==> config.mk <==
export PLATFORM = ihp-sg13g2
export DESIGN_NAME = relu_pool
export DESIGN_NICKNAME = d
export VERILOG_FILES = /design/src/rtl/relu_pool.sv
export SDC_FILE = /design/constraint.sdc
export NUM_CORES = 1
export LEC_CHECK = 0
export BUFFER_PORTS_ARGS = -buffer_cell sg13g2_buf_2
export CAP_MARGIN = 20
export CORE_MARGIN = 18
export CORE_UTILIZATION = 49
export DETAILED_ROUTE_END_ITERATION = 8
export GPL_TIMING_DRIVEN = 0
export PLACE_DENSITY = 0.87
export SLEW_MARGIN = 20
export SYNTH_ARGS = -nofsm -noshare
export SYNTH_HDL_FRONTEND = slang
export SYNTH_SLANG_ARGS = --single-unit
==> constraint.sdc <==
create_clock -name clk -period 1.85 [get_ports clk]
set_clock_uncertainty 0.15 [all_clocks]
set_input_delay 0.2775 -clock clk [delete_from_list [all_inputs] [get_ports clk]]
set_output_delay 0.2775 -clock clk [all_outputs]
set_load 0.01 [all_outputs]
==> src/rtl/relu_pool.sv <==
// relu_pool: 2x2/stride-2 max pooling with ReLU over a fixed 8x8 feature map.
// Walks the 64 input words window by window (row-major over the 4x4 output),
// keeps a signed running max per window and writes the rectified max of each
// window to the 4x4 output buffer. A start word of 1 launches one run; the
// block then parks in DONE (status=1) until control returns to 0.
module relu_pool (
  input  logic        clk,
  input  logic        reset,
  input  logic [31:0] control,
  input  logic [31:0] rd_data,
  output logic [11:0] rd_addr,
  output logic [11:0] wr_addr,
  output logic [31:0] wr_data,
  output logic [3:0]  we,
  output logic [31:0] status
);

  localparam int DATA_W = 32;
  localparam int ADDR_W = 12;

  typedef enum logic [1:0] {
    IDLE  = 2'd0,
    RUN   = 2'd1,
    DRAIN = 2'd2,
    DONE  = 2'd3
  } state_t;

  state_t state;

  // Read index within the run; k = 4*m + j where m is the output index
  // (m = 4*pr + pc) and j selects the window corner (j[1] = row, j[0] = col).
  // Reused as the two-cycle counter while draining.
  logic [5:0] k_p0;

  // Sample stage: rd_data carries the data of read idx_p1 when vld_p1 is set.
  logic                     vld_p1;
  logic [5:0]               idx_p1;
  logic signed [DATA_W-1:0] max_p1;
  logic signed [DATA_W-1:0] samp_p1;
  logic signed [DATA_W-1:0] next_max_p1;
  logic                     first_p1;
  logic                     last_p1;

  logic go;
  logic stop;

  // Byte address of read k into the 8x8 buffer: row 2*pr + j[1], col 2*pc + j[0].
  function automatic logic [ADDR_W-1:0] read_addr(input logic [5:0] k);
    logic [ADDR_W-1:0] r;
    logic [ADDR_W-1:0] c;
    r = {9'd0, k[5:4], k[1]};
    c = {9'd0, k[3:2], k[0]};
    return (r * 12'd8 + c) * 12'd4;
  endfunction

  // Byte address of output m into the 4x4 buffer.
  function automatic logic [ADDR_W-1:0] write_addr(input logic [3:0] m);
    return {8'd0, m} * 12'd4;
  endfunction

  // Running max: the first sample of a window loads, later samples replace
  // the held value only when strictly greater (signed compare).
  function automatic logic signed [DATA_W-1:0] win_max(
    input logic                     first,
    input logic signed [DATA_W-1:0] cur,
    input logic signed [DATA_W-1:0] samp
  );
    if (first) begin
      return samp;
    end
    return (samp > cur) ? samp : cur;
  endfunction

  // ReLU clamp: anything not strictly positive (including the most negative
  // word) becomes zero.
  function automatic logic [DATA_W-1:0] relu(input logic signed [DATA_W-1:0] v);
    return (v > 0) ? $unsigned(v) : '0;
  endfunction

  assign go          = (control == 32'd1);
  assign stop        = (control == 32'd0);
  assign samp_p1     = $signed(rd_data);
  assign first_p1    = (idx_p1[1:0] == 2'd0);
  assign last_p1     = (idx_p1[1:0] == 2'd3);
  assign next_max_p1 = win_max(first_p1, max_p1, samp_p1);

  // Stage p0: sequencing FSM, read address issue and done flag.
  always_ff @(posedge clk) begin
    if (reset) begin
      state   <= IDLE;
      k_p0    <= '0;
      rd_addr <= '0;
      status  <= '0;
    end else begin
      case (state)
        IDLE: begin
          k_p0    <= '0;
          rd_addr <= '0;
          status  <= '0;
          if (go) begin
            state <= RUN;
          end
        end
        RUN: begin
          k_p0 <= k_p0 + 6'd1;
          if (k_p0 == 6'd63) begin
            state   <= DRAIN;
            rd_addr <= '0;
          end else begin
            rd_addr <= read_addr(k_p0 + 6'd1);
          end
        end
        DRAIN: begin
          k_p0 <= k_p0 + 6'd1;
          if (k_p0 == 6'd1) begin
            state  <= DONE;
            status <= 32'd1;
          end
        end
        DONE: begin
          status <= 32'd1;
          if (stop) begin
            state  <= IDLE;
            status <= '0;
          end
        end
        default: begin
          state   <= IDLE;
          k_p0    <= '0;
          rd_addr <= '0;
          status  <= '0;
        end
      endcase
    end
  end

  // Stage p1: remember which read the memory is returning this cycle.
  always_ff @(posedge clk) begin
    if (reset) begin
      vld_p1 <= 1'b0;
      idx_p1 <= '0;
    end else begin
      vld_p1 <= (state == RUN);
      idx_p1 <= k_p0;
    end
  end

  // Stage p2: fold the sample into the running max and emit the rectified
  // result on the last sample of each window.
  always_ff @(posedge clk) begin
    if (reset) begin
      max_p1  <= '0;
      we      <= '0;
      wr_addr <= '0;
      wr_data <= '0;
    end else begin
      we <= '0;
      if (vld_p1) begin
        max_p1 <= next_max_p1;
        if (last_p1) begin
          we      <= 4'hf;
          wr_addr <= write_addr(idx_p1[5:2]);
          wr_data <= relu(next_max_p1);
        end
      end
    end
  end

endmodule

# ---- Yosys cells after proc, flatten, opt, wreduce, memory -nomap -nowiden
# Cells that the tools add are included.
dict set report classes {
  n_bitwise 1
  eq_ne 11
  n_lt_le_gt_ge 2
  add_sub_neg 2
  mux 17
  n_reduce_logical 11
}
# op n
set op_table {}
lappend op_table {{32-bit 2-to-1 mux} 5}
lappend op_table {{32-bit one-hot mux with 3 select lines} 1}
lappend op_table {{32-bit by 1-bit equality test with 1-bit output (second input constant)} 1}
lappend op_table {{32-bit by 1-bit > comparator with 1-bit output (second input constant)} 1}
lappend op_table {{32-bit > comparator} 1}
lappend op_table {{32-bit zero test} 1}
lappend op_table {{12-bit one-hot mux with 2 select lines} 1}
lappend op_table {{6-bit one-hot mux with 2 select lines} 1}
lappend op_table {{9-bit 2-to-1 mux} 1}
lappend op_table {{2-bit 2-to-1 mux} 4}
lappend op_table {{2-bit != test (second input constant)} 4}
lappend op_table {{2-bit one-hot mux with 4 select lines} 1}
lappend op_table {{6-bit by 3-bit adder with 7-bit output} 1}
lappend op_table {{6-bit by 1-bit adder with 6-bit output (second input constant)} 1}
lappend op_table {{2-bit equality test (second input constant)} 3}
lappend op_table {{6-bit by 1-bit equality test with 1-bit output (second input constant)} 1}
lappend op_table {{6-bit equality test (second input constant)} 1}
lappend op_table {{2-bit zero test} 2}
lappend op_table {{4-bit 2-to-1 mux} 1}
lappend op_table {{2-bit AND reduction} 2}
lappend op_table {{4-bit AND reduction} 1}
lappend op_table {{2-bit nonzero test} 2}
lappend op_table {{2-bit OR reduction} 2}
lappend op_table {{3-bit nonzero test} 1}
lappend op_table {{3 further kinds} 4}
dict set report word_totals {
  register_bits 131
  out_inout_bits 92
}

# ---- Depth between registers and ports, before layout
# Gate-level depths: netlist of run 1.
dict set report depth {
  word_depth 5
  depth_mapped 11
  depth_no_buf 8
}

# ---- Worst setup path after synthesis of run 1
# OpenSTA, ideal clock, no wires.
dict set report synth_path {
  kind {input-to-reg}
  startpoint {in rd_data[14]}
  endpoint {reg max_p1[0]}
  path_buffers 3
  stages 11
  required_ps 1578
  slack_ps 3
  arrival_ps 1575
  setup_time_ps 122
  path_cell_list {inv_2 > a221oi_1 > and4_1 > and4_1 > a21oi_1 > a221oi_1 > buf_2 > and2_1 > buf_8 > buf_16 > mux2_1}
}
dict set report synth_between {
  elab_chain_cells 3
}
# element line
set synth_lines {}
lappend synth_lines {{start: declaration} 10} ;# input logic [31:0] rd_data,
lappend synth_lines {{32-bit > comparator} 71} ;# return (samp > cur) ? samp : cur;
lappend synth_lines {{32-bit 2-to-1 mux (2 in a row)} 71}
lappend synth_lines {{end signal: assignment} 159} ;# max_p1 <= next_max_p1;
lappend synth_lines {{end: declaration} 38} ;# logic signed [DATA_W-1:0] max_p1;
# No other way between the ends.
# A chain may end at the register's enable or synchronous reset.

# ---- Worst setup path in the final report of run 1
dict set report layout_path {
  startpoint {reg max_p1[20]}
  endpoint {reg max_p1[5]}
}
dict set report layout_between {
  elab_chain_cells 3
}
# element line
set layout_lines {}
lappend layout_lines {{32-bit > comparator} 71}
lappend layout_lines {{32-bit 2-to-1 mux (2 in a row)} 71}
# No other way between the ends.

==> flow_summary.json, run 1 <==
{
  "maxSlewHeadroom": 0.905,
  "layout_commonest_cell": "buf_1",
  "power.total_uw": 4800,
  "synth.distinct_cells": 35,
  "final_nets": 1029,
  "busiest_layer": "Metal2",
  "startpoint_type": "register",
  "synth_seq_cells": 90,
  "wl_per_cell_um": 25.5,
  "clkPwrFrac": 0.401,
  "grtUsageTotal": 0.102,
  "power.density_nw_per_um2": 351,
  "worst_slack_ns": -0.206,
  "dr.pass1.iters": 5,
  "n_tap_cell": 0,
  "cp_slowest_cell": "dfrbpq_1",
  "via_per_inst": 5.64,
  "post-route-period-util": 1.11,
  "ioPinCount": 158,
  "switching_share": 0.161,
  "endpoint_kind": "register",
  "drv_slew": 0,
  "drive_above_1_share": 0.175,
  "die_y_um": 178,
  "grt_pass1_vias": 5390,
  "ant_nets": 0,
  "wl_metal2_um": 12500,
  "drtIter0Drc": 405,
  "port_buffers": 110,
  "wl_metal3_um": 10200,
  "final_cell_mix": "117 x buf_1, 115 x buf_2, 90 x tiehi, 82 x dfrbpq_1",
  "core_area_um2": 19900,
  "crit_type": "reg -> reg",
  "ys_warn_count": 1,
  "vdd_drop_max_uv": 9370,
  "grt_max_degree": 17,
  "setup_viol": 62,
  "p_sw_uw": 773,
  "max_stage_delay_ns": 0.22,
  "path_max_fanout": 8,
  "hold_viol_final": 0,
  "metal4_length_um": 1920,
  "syn_inst": 645,
  "violations": "fanout limit, setup timing",
  "pwr-share-comb": 0.051,
  "wl_um": 24600,
  "die_w_um": 178,
  "intPower_uw": 4030,
  "hpwl_um": 17600,
  "outcome": "complete, but fails checks",
  "diodes": 0,
  "syn-cell-area_um2": 9940,
  "dieArea_um2": 31800,
  "critPathRequiredTime_ns": 1.87,
  "min_path_type": "in -> reg",
  "drc": 0,
  "rsz0062_at_grt": "true",
  "seqPwrFrac": 0.548,
  "cts_max_level": 4,
  "clkLatencyLatePin_ns": 0.30,
  "cts_tree": "built",
  "start_util": 0.500,
  "grt_pass1_wl_um": 36700,
  "leakagePower_uw": 0.495,
  "path_clk_slew_ns": 0.03,
  "tightest_slew_ns": 0.237,
  "gp_congestion": 0.605,
  "syn_to_final_growth_pct": 37.5,
  "cts_max_path_buffers": 2,
  "yosysSeqAreaShare": 0.443,
  "postPlaceCellArea_um2": 12200,
  "grt_overflow": 0,
  "cap_viol_max_count": 0,
  "post-route-cell-area_um2": 13700,
  "synth_area_per_cell_um2": 15.4,
  "fanout_violations": 1,
  "cts_inserted_buffers": 17,
  "num_vias": 5454,
  "crit_top_cell": "buf_16",
  "root_buffer": "buf_8",
  "max_freq_mhz": 486,
  "antenna_found_initial": 0,
  "worstPathCellList": "nor2b_1 > nand2b_1 > nor4_2 > a21o_1 > a221oi_1 > a221oi_1 > buf_2 > and2_1 > buf_8 > buf_16 > buf_16 > buf_16 > mux2_1",
  "cp_data_arrival_time_ns": 2.08,
  "metal3_usage": 0.152,
  "finalSetupTns_ns": -9.23,
  "num_rows": 37,
  "use_metal4": 0.00655,
  "fin_crit_ns": 2.06,
  "gr-usage-metal2": 0.261,
  "clock_sinks": 90
}
layer usage:
layer / vias up / share of wire
Metal1: 2726 / -
Metal2: 2442 / 0.51
Metal3: 284 / 0.41
Metal4: 2 / 0.078
Metal5: - / 0.00045
final timing paths:
kind / start / endpoint / slack (ns) / depth (start not counted)
setup / recovery: max_p1[20]$_SDFFE_PP0P_ / max_p1[5]$_SDFFE_PP0P_ / -0.21 / 13
hold / removal: rd_data[13] / wr_data[13]$_SDFFE_PP0P_ / 0.04 / 3
setup reg to reg: max_p1[20]$_SDFFE_PP0P_ / max_p1[5]$_SDFFE_PP0P_ / -0.21 / 13
hold reg to reg: idx_p1[4]$_SDFF_PP0_ / wr_addr[4]$_SDFFE_PP0P_ / 0.13 / 2
synthesized netlist by cell type:
| master | instances | area [um2] |
|---|---|---|
| dfrbpq_1 | 90 | 4410 |
| buf_1 | 78 | 566 |
| nand3_1 | 73 | 662 |
| nor2b_1 | 73 | 662 |
| nand2_1 | 52 | 377 |
| nand3b_1 | 32 | 406 |
| nand2b_1 | 30 | 272 |
| mux2_1 | 28 | 508 |
| nor2_1 | 25 | 181 |
| a21oi_1 | 22 | 200 |
| xnor2_1 | 19 | 276 |
| o21ai_1 | 18 | 163 |
| inv_1 | 13 | 70.8 |
| nor3_1 | 11 | 99.8 |
| nor4_1 | 11 | 120 |
| a221oi_1 | 8 | 116 |
| a21o_1 | 7 | 88.9 |
| and2_1 | 7 | 63.5 |
| and3_1 | 7 | 88.9 |
| nand4_1 | 7 | 76.2 |
| xor2_1 | 7 | 102 |
| a22oi_1 | 5 | 54.2 |
| buf_2 | 5 | 45.4 |
| buf_8 | 3 | 70.8 |
| and4_1 | 2 | 29.0 |
| buf_16 | 2 | 90.7 |
| or2_1 | 2 | 18.1 |
| buf_4 | 1 | 14.5 |
| inv_2 | 1 | 7.26 |
| mux4_1 | 1 | 38.1 |
| nor3_2 | 1 | 16.3 |
| nor4_2 | 1 | 21.8 |
| or4_1 | 1 | 14.5 |
| tiehi | 1 | 7.26 |
| tielo | 1 | 7.26 |
flip-flops by register name, indices dropped and copies added (netlist names):
name,cells
k_p0,6
idx_p1,6
vld_p1,1
state,2
rd_addr,6
wr_data,31
wr_addr,4
we,1
max_p1,32
status,1
area by class of cell:
class                      count  area [um2]
buffer                        87         873
clock buffer                  17         749
clock inverter                 6        32.7
fill                         886        6200
inverter                      14        78.0
multi-input combinational    450        4690
sequential                    90        4420
tie                          136         987
timing repair buffer         167        1840
logic make-up (layout without fill, tap and decap cells):
group           Yosys count  in the layout  synth area share
simple gates            335            335             0.313
buf+inv                 103            291            0.0870
compound gates           60             60            0.0626
mux                      29             29            0.0549
other cells               2            136           0.00146
xor+xnor                 26             26            0.0380
flops                    90             90             0.443
metrics by stage:
step	hold WS (ns)	setup WS (ns)	std cells	utilization
2_1_floorplan	0.113	0.00323	779	-
3_3_place_gp	0.116	-0.320	889	0.600
3_5_place_dp	0.129	-0.962	922	0.612
4_1_cts	0.0178	-0.164	962	0.684
5_1_grt	0.0318	-0.283	967	0.688
6_report	0.0375	-0.206	967	0.688
critical path, delay by kind of cell (launching register included):
family,cells,cell delay (ns)
AND/OR/NAND/NOR,4,0.54
AO/OA/AOI/OAI,3,0.45
buffers and inverters,5,0.41
flip-flops,1,0.22
multiplexers,1,0.15
power groups by stage:
stage	clock network (uW)	registers [uW]	logic (uW)
floorplan	0	2660	127
global placement	0	2660	208
detailed placement	0	2660	220
CTS	1940	2630	223
global route	2020	2630	269
finish	1930	2630	244
timing repair:
| item | in CTS | in global routing |
|---|---|---|
| resized for setup | 57 | 9 |
| hold buffers | 0 | 0 |
| pin swaps | 47 | 13 |
| setup buffers | 19 | 8 |
| setup endpoints to repair | 61 | 62 |
Power figures use the tool's default switching activity.
==> run 2, diff against run 1 <==
Settings changed: ABC_AREA set to 1, CORE_UTILIZATION 49 to 50.
==> run 2 against run 1 <==
  * The run still ends with fanout limit, setup timing unresolved
  * Total power rose by 35%
  * Flip-flop and latch count unchanged
  * Clock power about the same
  * Critical endpoint is now wr_data[30]$_SDFFE_PP0P_
==> flow_summary.json, run 2 <==
{
  "outcome": "complete, but fails checks",
  "violations": "fanout limit, setup timing",
  "switching_share": 0.261,
  "grt_pass1_vias": 6177,
  "via_per_inst": 5.70,
  "drv_slew": 0,
  "num_vias": 6407,
  "yosys.area.top_type": "dfrbpq_1",
  "fin_crit_ns": 2.48,
  "vdd_drop_max_uv": 5560,
  "syn-cell-area_um2": 10900,
  "ant_nets": 0,
  "hpwl_um": 20800,
  "yosysTopAreaCellShare": 0.406,
  "dieArea_um2": 33600,
  "diodes": 0,
  "maxSlewHeadroom": 0.853,
  "wl_per_cell_um": 26.6,
  "metal4_length_um": 3020,
  "power.density_nw_per_um2": 436,
  "path_clk_slew_ns": 0.03,
  "seqPwrFrac": 0.458,
  "yosys-top-cells-area": "dfrbpq_1 41%, nand2_2 7.0%, nand3_1 5.8%",
  "start_util": 0.515,
  "rsz0062_at_grt": "true",
  "cp_slowest_cell": "dfrbpq_2",
  "synth_area_per_cell_um2": 14.0,
  "ioPinCount": 158,
  "cts_max_level": 4,
  "cp_data_arrival_time_ns": 2.50,
  "cts_max_path_buffers": 2,
  "wl_metal3_um": 12100,
  "grt_max_degree": 17,
  "setup_viol": 46,
  "n_tap_cell": 0,
  "cap_viol_max_count": 0,
  "path_max_fanout": 8,
  "syn_to_final_growth_pct": 36.6,
  "power.total_uw": 6470,
  "worst_slack_ns": -0.629,
  "postPlaceCellArea_um2": 13100,
  "root_buffer": "buf_8",
  "port_buffers": 110,
  "crit_type": "reg -> reg",
  "ys_warn_count": 1,
  "pwr-share-comb": 0.241,
  "cts_inserted_buffers": 17,
  "yosys-top-cells-count": "90 x dfrbpq_1, 84 x nand2_1, 74 x nor2_1",
  "ys.flop_type": "dfrbpq_1",
  "max_freq_mhz": 403,
  "antenna_found_initial": 0,
  "syn_inst": 778,
  "drc": 0,
  "clkPwrFrac": 0.301,
  "final_nets": 1186,
  "hold_viol_final": 0,
  "p_sw_uw": 1690,
  "utilization": 0.703,
  "num_rows": 38,
  "grtUsageTotal": 0.114,
  "synth.distinct_cells": 35,
  "tightest_slew_ns": 0.369,
  "gp_congestion": 0.608,
  "drive_above_1_share": 0.331,
  "regMostFlops": "max_p1",
  "wl_metal2_um": 14700,
  "yosysSeqAreaShare": 0.406,
  "cts_tree": "built",
  "synth_seq_cells": 90,
  "min_path_type": "in -> reg",
  "final_cell_mix": "118 x buf_1, 118 x buf_2, 90 x tiehi, 84 x nand2_2, 78 x dfrbpq_1",
  "grt_overflow": 0,
  "core_area_um2": 21100,
  "max_stage_delay_ns": 0.20,
  "whs_ns": 0.120,
  "post-route-cell-area_um2": 14800,
  "clkLatencyLatePin_ns": 0.30,
  "die_w_um": 183,
  "dr.pass1.iters": 5,
  "largest_register_ff_count": 32,
  "pre_cts_ws_ns": -1.04,
  "crit_top_cell": "nand2_2",
  "intPower_uw": 4780,
  "die_y_um": 183,
  "endpoint_kind": "register",
  "wl_um": 29900,
  "post-route-period-util": 1.34,
  "grt_pass1_wl_um": 42700,
  "synth_most_common_cell": "dfrbpq_1",
  "largestRegisters": "max_p1 (32), wr_data (31)",
  "drtIter0Drc": 524,
  "clock_sinks": 90,
  "leakagePower_uw": 0.510,
  "fanout_violations": 1,
  "startpoint_type": "register",
  "critPathRequiredTime_ns": 1.87
}
-- run 2: repair_timing --
| action | in CTS | in global routing |
|---|---|---|
| hold buffers | 1 | 0 |
| gates resized for setup | 61 | 43 |
| pin swaps | 22 | 16 |
| endpoints found under the hold margin | 2 | 0 |
| setup buffers | 30 | 12 |
| setup endpoints to repair | 58 | 62 |
-- run 2: kinds of logic after synthesis --
family / share of synthesized area
AND/OR/NAND/NOR: 0.300
buffers and inverters: 0.138
AO/OA/AOI/OAI: 0.143
flip-flops: 0.406
XOR/XNOR: 0.0120
other: 0.00134
-- run 2: worst paths after layout --
check                                              from                        to  slack, ns  cells past startpoint
worst min-delay path                         control[0]    status[0]$_SDFFE_PP0P_       0.12                      5
worst min register to register  wr_addr[2]$_SDFFE_PP0P_   wr_addr[2]$_SDFFE_PP0P_       0.14                      2
worst max register to register   max_p1[1]$_SDFFE_PP0P_  wr_data[30]$_SDFFE_PP0P_      -0.63                     28
worst max-delay path             max_p1[1]$_SDFFE_PP0P_  wr_data[30]$_SDFFE_PP0P_      -0.63                     28
-- run 2: power groups by stage --
stage	logic, uW	clock network (uW)	registers [uW]
3_5_place_dp	1210	0	2970
5_1_grt	1680	2050	2970
3_3_place_gp	1130	0	2970
6_report	1560	1950	2960
2_1_floorplan	856	0	2950
4_1_cts	1380	1950	2950
-- run 2: routing by layer --
| metal | part of all wire | up-vias | GRT usage |
|---|---|---|---|
| Metal5 | 0.0042 | - | 0 |
| Metal4 | 0.10 | 15 | 0.00482 |
| Metal3 | 0.40 | 421 | 0.169 |
| Metal2 | 0.49 | 2856 | 0.295 |
| Metal1 | - | 3115 | - |
-- run 2: critical path, delay by kind of cell (launching register included) --
family                 cells  cell delay, ns
AO/OA/AOI/OAI              1            0.07
XOR/XNOR                   1            0.10
buffers and inverters      4            0.37
flip-flops                 1            0.20
AND/OR/NAND/NOR           22            1.48
-- run 2: cell type report --
| class | count | area [um2] |
|---|---|---|
| Fill cell | 949 | 6260 |
| Multi-Input combinational cell | 517 | 5120 |
| Sequential cell | 90 | 4430 |
| Timing Repair Buffer | 189 | 1990 |
| Buffer | 91 | 1040 |
| Tie cell | 136 | 987 |
| Clock buffer | 17 | 749 |
| Inverter | 78 | 484 |
| Clock inverter | 6 | 32.7 |
-- run 2: per-stage QoR --
stage	TNS, ns	std cells
after floorplan	-3.86	912
after global placement	-17.29	1022
after detailed placement	-36.47	1062
after CTS	-13.28	1114
after global routing	-26.63	1124
final	-19.09	1124
==> run 3, diff against run 2 <==
--- a/config.mk
+++ b/config.mk
@@ -11,7 +11,6 @@
 export CORE_MARGIN = 18
-export CORE_UTILIZATION = 50
+export CORE_UTILIZATION = 38
 export DETAILED_ROUTE_END_ITERATION = 8
 export GPL_TIMING_DRIVEN = 0
-export PLACE_DENSITY = 0.87
-export SLEW_MARGIN = 20
+export PLACE_DENSITY = 0.71
 export SYNTH_ARGS = -nofsm -noshare
--- a/constraint.sdc
+++ b/constraint.sdc
@@ -4,2 +4,2 @@
 set_output_delay 0.2775 -clock clk [all_outputs]
-set_load 0.01 [all_outputs]
+set_load 0.1 [all_outputs]
==> run 3 against run 2 <==
  * The flow still finishes with violations (fanout limit, setup timing)
  * Register-to-register slack got worse by 0.08 ns
  * Clock power about the same
  * Design area increased by 1.1%
  * Non-clock buffer count increased by 18
  * Sequential share of layout area decreased by 0.42 points
  * Fmax decreased by 3.3%
  * Core utilization decreased by 17 points
  * Combinational power increased by 12%
  * Worst hold slack got worse by 0.0027 ns
  * Die area increased by 25%
==> flow_summary.json, run 3 (same netlist as run 2, synthesis figures left out) <==
{
  "dr.pass1.iters": 4,
  "cts_inserted_buffers": 17,
  "intPower_uw": 4800,
  "fin_crit_ns": 2.56,
  "pwr-share-comb": 0.262,
  "die_y_um": 205,
  "power.total_uw": 6620,
  "grt_overflow": 0,
  "startpoint": "max_p1[9]$_SDFFE_PP0P_",
  "critPathCapture": "wr_data[13]$_SDFFE_PP0P_",
  "dieArea_um2": 42100,
  "drtIter0Drc": 368,
  "switching_share": 0.274,
  "cap_viol_max_count": 0,
  "core_area_um2": 28000,
  "rr_startpoint": "max_p1[9]$_SDFFE_PP0P_",
  "final_cell_mix": "135 x buf_1, 117 x buf_2, 90 x tiehi, 86 x dfrbpq_1, 78 x nand2_2",
  "ioPinCount": 158,
  "vdd_drop_max_uv": 7240,
  "grt_pass1_vias": 6087,
  "clkPwrFrac": 0.292,
  "outcome": "complete, but fails checks",
  "endpoint_kind": "register",
  "grt_pass1_wl_um": 41600,
  "path_max_fanout": 8,
  "final_nets": 1204,
  "r2r-end": "wr_data[13]$_SDFFE_PP0P_",
  "rsz0062_at_grt": "true",
  "cp_slowest_cell": "dfrbpq_2",
  "drive_above_1_share": 0.318,
  "largestRegisters": "max_p1 (32), wr_data (31)",
  "grtUsageTotal": 0.0882,
  "rrSetupSlack_ns": -0.71,
  "ant_nets": 0,
  "largest_register_ff_count": 32,
  "tightest_slew_ns": 0.331,
  "max_freq_mhz": 390,
  "num_vias": 6076,
  "crit_top_cell": "buf_1",
  "gp_congestion": 0.602,
  "min_path_type": "in -> reg",
  "n_tap_cell": 0,
  "cp_data_arrival_time_ns": 2.59,
  "critPathRequiredTime_ns": 1.87,
  "power.density_nw_per_um2": 441,
  "via_per_inst": 5.32,
  "drv_slew": 0,
  "syn_to_final_growth_pct": 38.1,
  "root_buffer": "buf_8",
  "clkLatencyLatePin_ns": 0.30,
  "drc": 0,
  "holdPathStages": 5,
  "worstRegToRegCells": 29,
  "whs_ns": 0.117,
  "hpwl_um": 21800,
  "wl_um": 28200,
  "setup_viol": 44,
  "wl_per_cell_um": 24.7,
  "die_w_um": 205,
  "path_clk_slew_ns": 0.03,
  "startpoint_type": "register",
  "antenna_found_initial": 0,
  "diodes": 0,
  "layout_commonest_cell": "buf_1",
  "p_sw_uw": 1820,
  "fanout_violations": 1,
  "crit_type": "reg -> reg",
  "start_util": 0.388,
  "seqPwrFrac": 0.446,
  "post-route-period-util": 1.39,
  "clock_sinks": 90,
  "grt_max_degree": 17,
  "cts_tree": "built",
  "leakagePower_uw": 0.913,
  "num_rows": 44,
  "regMostFlops": "max_p1",
  "max_stage_delay_ns": 0.20,
  "cts_max_path_buffers": 2,
  "cts_max_level": 4,
  "port_buffers": 110,
  "violations": "fanout limit, setup timing",
  "worst_slack_ns": -0.714,
  "maxSlewHeadroom": 0.868,
  "hold_viol_final": 0
}
[run 3: cell types whose count changed in the layout (fill, tap and decap cells not counted), moves of 3 or more]
| cell | before | now |
|---|---|---|
| buf_8 | 32 | 35 |
| buf_1 | 118 | 135 |
| dfrbpq_2 | 12 | 4 |
| nand2_2 | 84 | 78 |
| a21oi_2 | 50 | 56 |
| nand2_1 | 70 | 76 |
| a21oi_1 | 33 | 27 |
| dfrbpq_1 | 78 | 86 |
[run 3: worst max-delay path, delay by kind of cell, from the launching register on]
family                 cells  cell delay, ns
flip-flops                 1            0.20
AND/OR/NAND/NOR            8            0.65
buffers and inverters     20            1.37
AO/OA/AOI/OAI              1            0.08
[run 3: final cells by class]
class / count / area (um2)
Sequential cell: 90 / 4420
Timing Repair Buffer: 207 / 2140
Clock buffer: 17 / 749
Inverter: 78 / 483
Tie cell: 136 / 987
Buffer: 91 / 1060
Clock inverter: 6 / 32.7
Fill cell: 1581 / 13000
Multi-Input combinational cell: 517 / 5130
[run 3: worst min-delay path by stage]
stage	start	to
6_report	control[0]	status[0]$_SDFFE_PP0P_
4_1_cts	control[0]	status[0]$_SDFFE_PP0P_
3_3_place_gp	wr_addr[5]$_SDFFE_PP0P_	wr_addr[5]$_SDFFE_PP0P_
2_1_floorplan	k_p0[2]$_SDFFE_PP0P_	idx_p1[2]$_SDFF_PP0_
5_1_grt	rd_data[16]	max_p1[16]$_SDFFE_PP0P_
3_5_place_dp	wr_addr[2]$_SDFFE_PP0P_	wr_addr[2]$_SDFFE_PP0P_
[run 3: through the flow]
step                      setup WS [ns]  cell area, um2  TNS (ns)   util  instances
after floorplan                  -0.146           11900     -4.20      -        912
final                            -0.714           15000    -22.18  0.535       1142
after detailed placement          -1.00           13200    -35.79  0.469       1062
after global routing             -0.893           15000    -31.31  0.535       1142
after global placement           -0.565           12900    -17.04  0.459       1022
after CTS                        -0.483           14500    -14.13  0.519       1108
[run 3: metal layers]
metal	up-vias	global-route usage	routed length (um)
Metal3	186	0.139	12100
Metal5	-	0	19
Metal1	3155	-	-
Metal4	2	0.000742	1320
Metal2	2733	0.222	14800
[run 3: power by group through the flow]
stage	combinational (uW)	clock, uW	sequential (uW)
floorplan	1020	0	2980
global placement	1340	0	2970
detailed placement	1420	0	2970
CTS	1590	1970	2950
global route	1880	2030	2970
finish	1740	1930	2950
[run 3: repair_timing]
action | 4_1_cts | 5_1_grt
resized for setup | 56 | 39
setup buffers | 24 | 39
setup endpoints to repair | 58 | 62
hold buffers | 1 | 0
hold endpoints to repair | 2 | 0
pin swaps | 18 | 19
